`config.mk`:
```
export PLATFORM = asap7
export DESIGN_NAME = sumador_restador_n_bits
export DESIGN_NICKNAME = d
export VERILOG_FILES = /design/src/rtl/sumador_restador_n_bits.sv
export SDC_FILE = /design/constraint.sdc
export NUM_CORES = 1
export LEC_CHECK = 0
export ABC_AREA = 0
export BUFFER_PORTS_ARGS = -buffer_cell BUFx4_ASAP7_75t_R
export CAP_MARGIN = 20
export CORE_MARGIN = 1.5
export CORE_UTILIZATION = 25
export CORNER = BC
export CTS_CLUSTER_DIAMETER = 20
export DETAILED_ROUTE_END_ITERATION = 10
export SYNTH_ARGS = -nofsm -noshare
export SYNTH_HDL_FRONTEND = slang
export SYNTH_SLANG_ARGS = --single-unit
```
`constraint.sdc`:
```
# times in ps, capacitances in fF
create_clock -name iClk -period 270 [get_ports iClk]
set_clock_uncertainty 20 [all_clocks]
set_input_delay 54 -clock iClk [delete_from_list [all_inputs] [get_ports iClk]]
set_output_delay 54 -clock iClk [all_outputs]
set_load 2 [all_outputs]
```
`src/rtl/sumador_restador_n_bits.sv`:
```
// N-bit two's-complement ripple-carry adder/subtractor with registered result, carry and overflow.
// Optional macro SUMRES_ZERO_FLAG_EN adds a registered zero flag output oZero.
module sumador_restador_n_bits #(
   parameter int unsigned NBITS = 4
) (
   input  logic             iClk,
   input  logic             iRst_n,
   input  logic             iOp,
   input  logic [NBITS-1:0] iX,
   input  logic [NBITS-1:0] iY,
   output logic [NBITS-1:0] oS,
   output logic             oCout,
`ifdef SUMRES_ZERO_FLAG_EN
   output logic             oZero,
`endif
   output logic             oOverflow
);

   logic [NBITS-1:0] y_eff;
   logic [NBITS:0]   carry;
   logic [NBITS-1:0] s_d, s_q;
   logic             cout_d, cout_q;
   logic             ovf_d, ovf_q;

   // Subtraction is X + ~Y + 1: invert Y and inject iOp as the carry-in.
   assign carry[0] = iOp;

   for (genvar i = 0; i < NBITS; i++) begin : g_fa
      assign y_eff[i]   = iY[i] ^ iOp;
      assign s_d[i]     = iX[i] ^ y_eff[i] ^ carry[i];
      assign carry[i+1] = (iX[i] & y_eff[i]) | (carry[i] & (iX[i] ^ y_eff[i]));
   end

   assign cout_d = carry[NBITS];
   assign ovf_d  = carry[NBITS] ^ carry[NBITS-1];

   always_ff @(posedge iClk) begin
      if (!iRst_n) begin
         s_q    <= '0;
         cout_q <= 1'b0;
         ovf_q  <= 1'b0;
      end else begin
         s_q    <= s_d;
         cout_q <= cout_d;
         ovf_q  <= ovf_d;
      end
   end

   assign oS        = s_q;
   assign oCout     = cout_q;
   assign oOverflow = ovf_q;

`ifdef SUMRES_ZERO_FLAG_EN
   logic zero_q;

   always_ff @(posedge iClk) begin
      if (!iRst_n) begin
         zero_q <= 1'b0;
      end else begin
         zero_q <= (s_d == '0);
      end
   end

   assign oZero = zero_q;
`endif

endmodule

```
=== Word-level counts from Yosys, hierarchy flattened ===
Index checks and enable logic that the tools add are counted.

* Output and inout port bits: 6
* Register bits: 6

* Bitwise operators: 25

{| class="wikitable"
|+ Operator list
! operator !! number
|-
| $xor 1x1->1 || 13
|-
| $and 1x1->1 || 8
|-
| $or 1x1->1 || 4
|}

=== Longest topological paths before layout ===
* Depth after elaboration: 11
* Mapped depth: 8

=== Least setup slack after synthesis ===
No wires, ideal clock.

* Path kind: in2reg
* Start point: in iY[1]
* End point: reg s_q[3] (netlist: oS[3])
* Setup time: 15.0 ps
* Data required time: 235.0 ps
* Slack: 39.9 ps
* Arrival time: 195.1 ps
* Stages: 7
* Path buffers: 0
* Path through: XNOR2x2 -> FAx1 -> INVx1 -> FAx1 -> FAx1 -> INVx1 -> AND2x2

* Cells in the longest elaborated chain, start to end: 7
* Elaborated cells between the ends (all ways): 8
* Classes of those cells: bitwise: 8

{| class="wikitable"
|+ Ends and longest elaborated chain
! element !! line !! text
|-
| start, declared || 10 || <nowiki>input logic [NBITS-1:0] iY,</nowiki>
|-
| $xor 1x1->1 * || 29 || <nowiki>assign y_eff[i] = iY[i] ^ iOp;</nowiki>
|-
| $xor 1x1->1 || 31 || <nowiki>assign carry[i+1] = (iX[i] & y_eff[i]) | (carry[i] & (iX[i] ^ y_eff[i]));</nowiki>
|-
| $and 1x1->1 || 31 ||
|-
| $or 1x1->1 * || 31 ||
|-
| $and 1x1->1 * || 31 ||
|-
| $or 1x1->1 * || 31 ||
|-
| $xor 1x1->1 * || 30 || <nowiki>assign s_d[i] = iX[i] ^ y_eff[i] ^ carry[i];</nowiki>
|-
| end signal, assigned || 39 || <nowiki>s_q <= '0;</nowiki>
|-
| end signal, assigned || 43 || <nowiki>s_q <= s_d;</nowiki>
|-
| end, declared || 21 || <nowiki>logic [NBITS-1:0] s_d, s_q;</nowiki>
|}

Every way passes the cells marked *; elsewhere a longest branch is shown, timed or not.
A chain may end at the register's enable or synchronous reset.

=== Worst setup path after layout ===
* Start point: in iOp
* End point: reg s_q[3] (netlist: oS[3])

* Cells in the longest elaborated chain, start to end: 9
* Elaborated cells between the ends (all ways): 18
* Classes of those cells: bitwise: 18

{| class="wikitable"
|+ Ends and longest elaborated chain
! element !! line !! text
|-
| start, declared || 8 || <nowiki>input logic iOp,</nowiki>
|-
| $xor 1x1->1 || 29 ||
|-
| $xor 1x1->1 || 31 ||
|-
| $and 1x1->1 || 31 ||
|-
| $or 1x1->1 || 31 ||
|-
| $and 1x1->1 || 31 ||
|-
| $or 1x1->1 || 31 ||
|-
| $and 1x1->1 || 31 ||
|-
| $or 1x1->1 || 31 ||
|-
| $xor 1x1->1 * || 30 ||
|}

Marks and branches as above.

==> results by stage <==
Global route:
- The M2 track utilization from global routing is 0.0264.
- The first-pass GRT wire length is 110 um.
- Summed over all layers, the global routing overflow is 0.
- For this run, global-route usage on M3 was measured as 0.0258.
- The via count of the first global-routing pass came to 323.
- In the global route stage, M4 resource usage came out at 0.0154.
- The routing layer with the top usage in global route is M5.
- Across every metal layer, demand over resource in global routing totals 0.0185.
- The largest net degree at the start of global routing is 7.

Clock tree:
- The setup fix buffers added after clock tree synthesis is 0.
- The worst-case clock buffer depth is 2.
- The clock-pin slew on the worst setup and hold paths is between 8 and 9 ps.
- The TritonCTS buffer count is 3.
- In this run, post-CTS hold repair placed 0 buffers.
- The root cell of the clock tree is BUFx2_ASAP7_75t_R.
- CTS saw 6 sinks.
- TritonCTS built the clock tree.
- The level count of the clock H-tree is 1.
- In this run, post-CTS repair resized a total of 0 instances.

Placement:
- The number of placed instances, taps included, is 82.
- Routability-driven placement finished with a final weighted congestion of 0.481.
- The HPWL after detailed placement is a little over 60 um.
- The count of port buffers added during placement is 16.
- Prior to clock tree synthesis, the placed netlist has a worst setup slack of 14.1 ps.

Yosys:
- The share of the Yosys chip area taken by registers is 0.385.
- After synthesis the cells add up to between 4 and 5 sq um.
- The dominant cell type by area after synthesis is DFFHQNx1_ASAP7_75t_R.
- In the post-synthesis netlist, the biggest area contributors are DFFHQNx1_ASAP7_75t_R (38%), FAx1_ASAP7_75t_R (13%), INVx1_ASAP7_75t_R (13%), AND2x2_ASAP7_75t_R (9.6%), XNOR2x2_ASAP7_75t_R (7.1%).
- The most repeated cell in the gate-level netlist after synthesis is INVx1_ASAP7_75t_R.
- The synthesized-area fraction occupied by ao, oa, aoi and oai cells is 0.0449.
- The number of distinct library cells after synthesis is 10.
- Of the total synthesized cell area, the portion taken by full adders, half adders and majority gates is 0.135.
- The predominant post-synthesis flop cell is DFFHQNx1_ASAP7_75t_R.
- The yosys synthesis warning count is 1.
- In the synthesized netlist, the cells that appear most often are INVx1_ASAP7_75t_R (13), DFFHQNx1_ASAP7_75t_R (6), AND2x2_ASAP7_75t_R (5), FAx1_ASAP7_75t_R (3).
- The main combinational cell family by area after synthesis is simple AND/OR/NAND/NOR gates.
- The number of nets handed over by synthesis was 50.
- Of the total synthesized cell area, the portion taken by AND, OR, NAND and NOR gates is 0.170.
- The cell count after synthesis is 36.
- Counting flops and latches in the post-synthesis netlist gives 6.
- Of the post-synthesis cell area, the dominant cell type holds 0.385.
- The share of the synthesized netlist area taken by xor and xnor gates is 0.141.
- The synthesized area per cell is ~0.13 sq um.
- Counting flops with an async set or reset pin after synthesis yields a share of 0.

Detailed routing:
- The detailed router placed 271 vias in this run.
- The sum of M4 wire segment lengths after detailed routing is between 10 and 15 um.
- The number of detailed-routing iterations run before antenna repair is 2.
- The routed design uses 20 um of M3 wire.
- Once detail routing completed, the nets flagged for antenna violations numbered 0.
- The detailed-route wire length per cell is 0.729 um.
- The number of DRC violations after detailed-routing iteration 0 is 2.
- The residual DRC count is 0.
- The via density per instance is 3.19.
- The wire length on M2 is 20 um.
- For this block, the routed nets add up to 62 um of wire.

Setup path:
- For the worst setup path, the data arrival time is ~220 ps.
- The worst path buffer plus inverter count is 3.
- The worst setup path is captured at a register.
- The critical path crosses 8 cells after its start point.
- The last element of the critical path is oS[3]$_SDFF_PN0_.
- By startpoint and endpoint, the worst setup path is classified as input port to register.
- The most critical setup path has its startpoint at iOp.
- The signal on the critical path passes through BUFx4 -> XNOR2x2 -> FAx1 -> INVx1 -> FAx1 -> FAx1 -> INVx1 -> AND2x2.
- The cell with the largest stage delay on the worst path is FAx1_ASAP7_75t_R.
- The library cell appearing most often on the critical path is FAx1_ASAP7_75t_R.
- In this design, the stage delay of the slowest critical-path cell is 38 ps.
- STA classifies the critical path startpoint as an input port.
- The top fanout value on the critical path is 4.
- For the worst setup path, the data required time is 267 ps.
- On the critical path the largest part of the delay comes from adder cells.

Timing:
- For the pin with the worst max-slew slack, the measured transition is 49.3 ps.
- The number of failing hold endpoints at the final stage is 0.
- The max-slew violation count came to 0.
- The worst path needs 223 ps of the cycle, external delays included.
- The worst pin sits at a relative slew slack of 0.846.
- Setup repair after global routing left no endpoint under its margin.
- The final-layout worst hold slack is 26.7 ps.
- Dividing the final minimum period by the clock period gives 0.824.
- The worst-case setup margin in the final layout is 47.5 ps.
- The setup TNS is 0 ps.
- Static timing analysis puts the maximum clock frequency at 4490 MHz.
- The count of endpoints failing setup in the final report is 0.

Layout:
- Compared with the post-synthesis result, the final layout area differs by 59.9%.
- The number of cells in the finished layout apart from fillers is 85.
- Of the cells placed in the final design, the portion with a size suffix greater than 1 is 0.545.
- After the last flow step, the layout net total stands at 71.
- 0 antenna diodes ended up in the layout.
- Measured on the finished design, the core utilization comes to 0.426.

Run status:
- The flow ran to the end, and the final reports show no timing, DRC or antenna violations.

Power:
- Dividing total power by cell area gives a power density of between 10000 and 15000 mW/mm^2.
- The reported leakage power is 4.36 nW.
- IR analysis of the VDD net gives a maximum drop of 0.00297 V.

Floorplanning:
- The floorplan die width is 7.27 um.
- The core region is 17.1 sq um.
- The die area is 52.8 sq um.
- The row count is 15.
- The height of the chip is 7.27 um.
- Pin placement for this block handled 17 I/O pins.
- The initial utilization of the core area, before any placement, comes to 0.267.

Flow run:
- Max-cap violations in this run came to 0.

Min path:
- The min-delay analysis places its worst path in the category input port to register.
[registers in the layout, summed over array words and instances, names as in the netlist]
| register | count |
|---|---|
| oCout | 1 |
| oOverflow | 1 |
| oS | 4 |
[report_power, final]
| group | switching, mW | internal [mW] |
|---|---|---|
| sequential | 0.00110 | 0.0400 |
| clock | 0.0113 | 0.0147 |
| combinational | 0.0148 | 0.0227 |
| total | 0.0273 | 0.0774 |
[per-layer routing]
layer / vias to the layer above / part of all wire
M1: 131 / -
M2: 108 / 0.32
M3: 21 / 0.32
M4: 9 / 0.21
M5: 2 / 0.11
M6: 0 / 0
M7: - / 0
[area by class of cell]
cell class | instances | area (sq um)
Clock buffer | 3 | 0.219
Fill cell | 102 | 9.78
Inverter | 13 | 0.569
Multi-Input combinational cell | 17 | 2.23
Sequential cell | 6 | 1.75
Tap cell | 30 | 0.875
Timing Repair Buffer | 16 | 1.63
[cells in the final DEF, fill, tap and decap left out]
master / n
AND2x2_ASAP7_75t_R: 5
DFFHQNx1_ASAP7_75t_R: 6
NOR3x1_ASAP7_75t_R: 1
BUFx4_ASAP7_75t_R: 16
INVx1_ASAP7_75t_R: 13
AND3x1_ASAP7_75t_R: 1
XNOR2x2_ASAP7_75t_R: 2
XOR2x2_ASAP7_75t_R: 2
OA21x2_ASAP7_75t_R: 2
FAx1_ASAP7_75t_R: 3
BUFx2_ASAP7_75t_R: 3
NAND2x1_ASAP7_75t_R: 1
[cell families after synthesis]
group                      after synthesis
and+or+nand+nor                          8
adders and majority gates                3
buffers and inverters                   13
xor gates and xnor gates                 4
AOI/OAI and AO/OA                        2
DFF                                      6
[worst min-delay path by stage]
stage	from	endpoint	slack (ps)	cells after the start
2_1_floorplan	iRst_n	oOverflow$_SDFF_PN0_	34	1
3_3_place_gp	iRst_n	oOverflow$_SDFF_PN0_	55	2
3_5_place_dp	iRst_n	oOverflow$_SDFF_PN0_	55	2
4_1_cts	iRst_n	oOverflow$_SDFF_PN0_	27	2
5_1_grt	iRst_n	oOverflow$_SDFF_PN0_	28	2
6_report	iRst_n	oOverflow$_SDFF_PN0_	27	2
[through the flow]
stage | total power [mW] | cell area [sq um]
6_report | 0.105 | 7.28
5_1_grt | 0.108 | 7.28
4_1_cts | 0.106 | 7.28
3_5_place_dp | 0.0800 | 7.06
3_3_place_gp | 0.0799 | 7.06
2_1_floorplan | 0.0648 | 4.55
(Power assumes the default switching activity.)
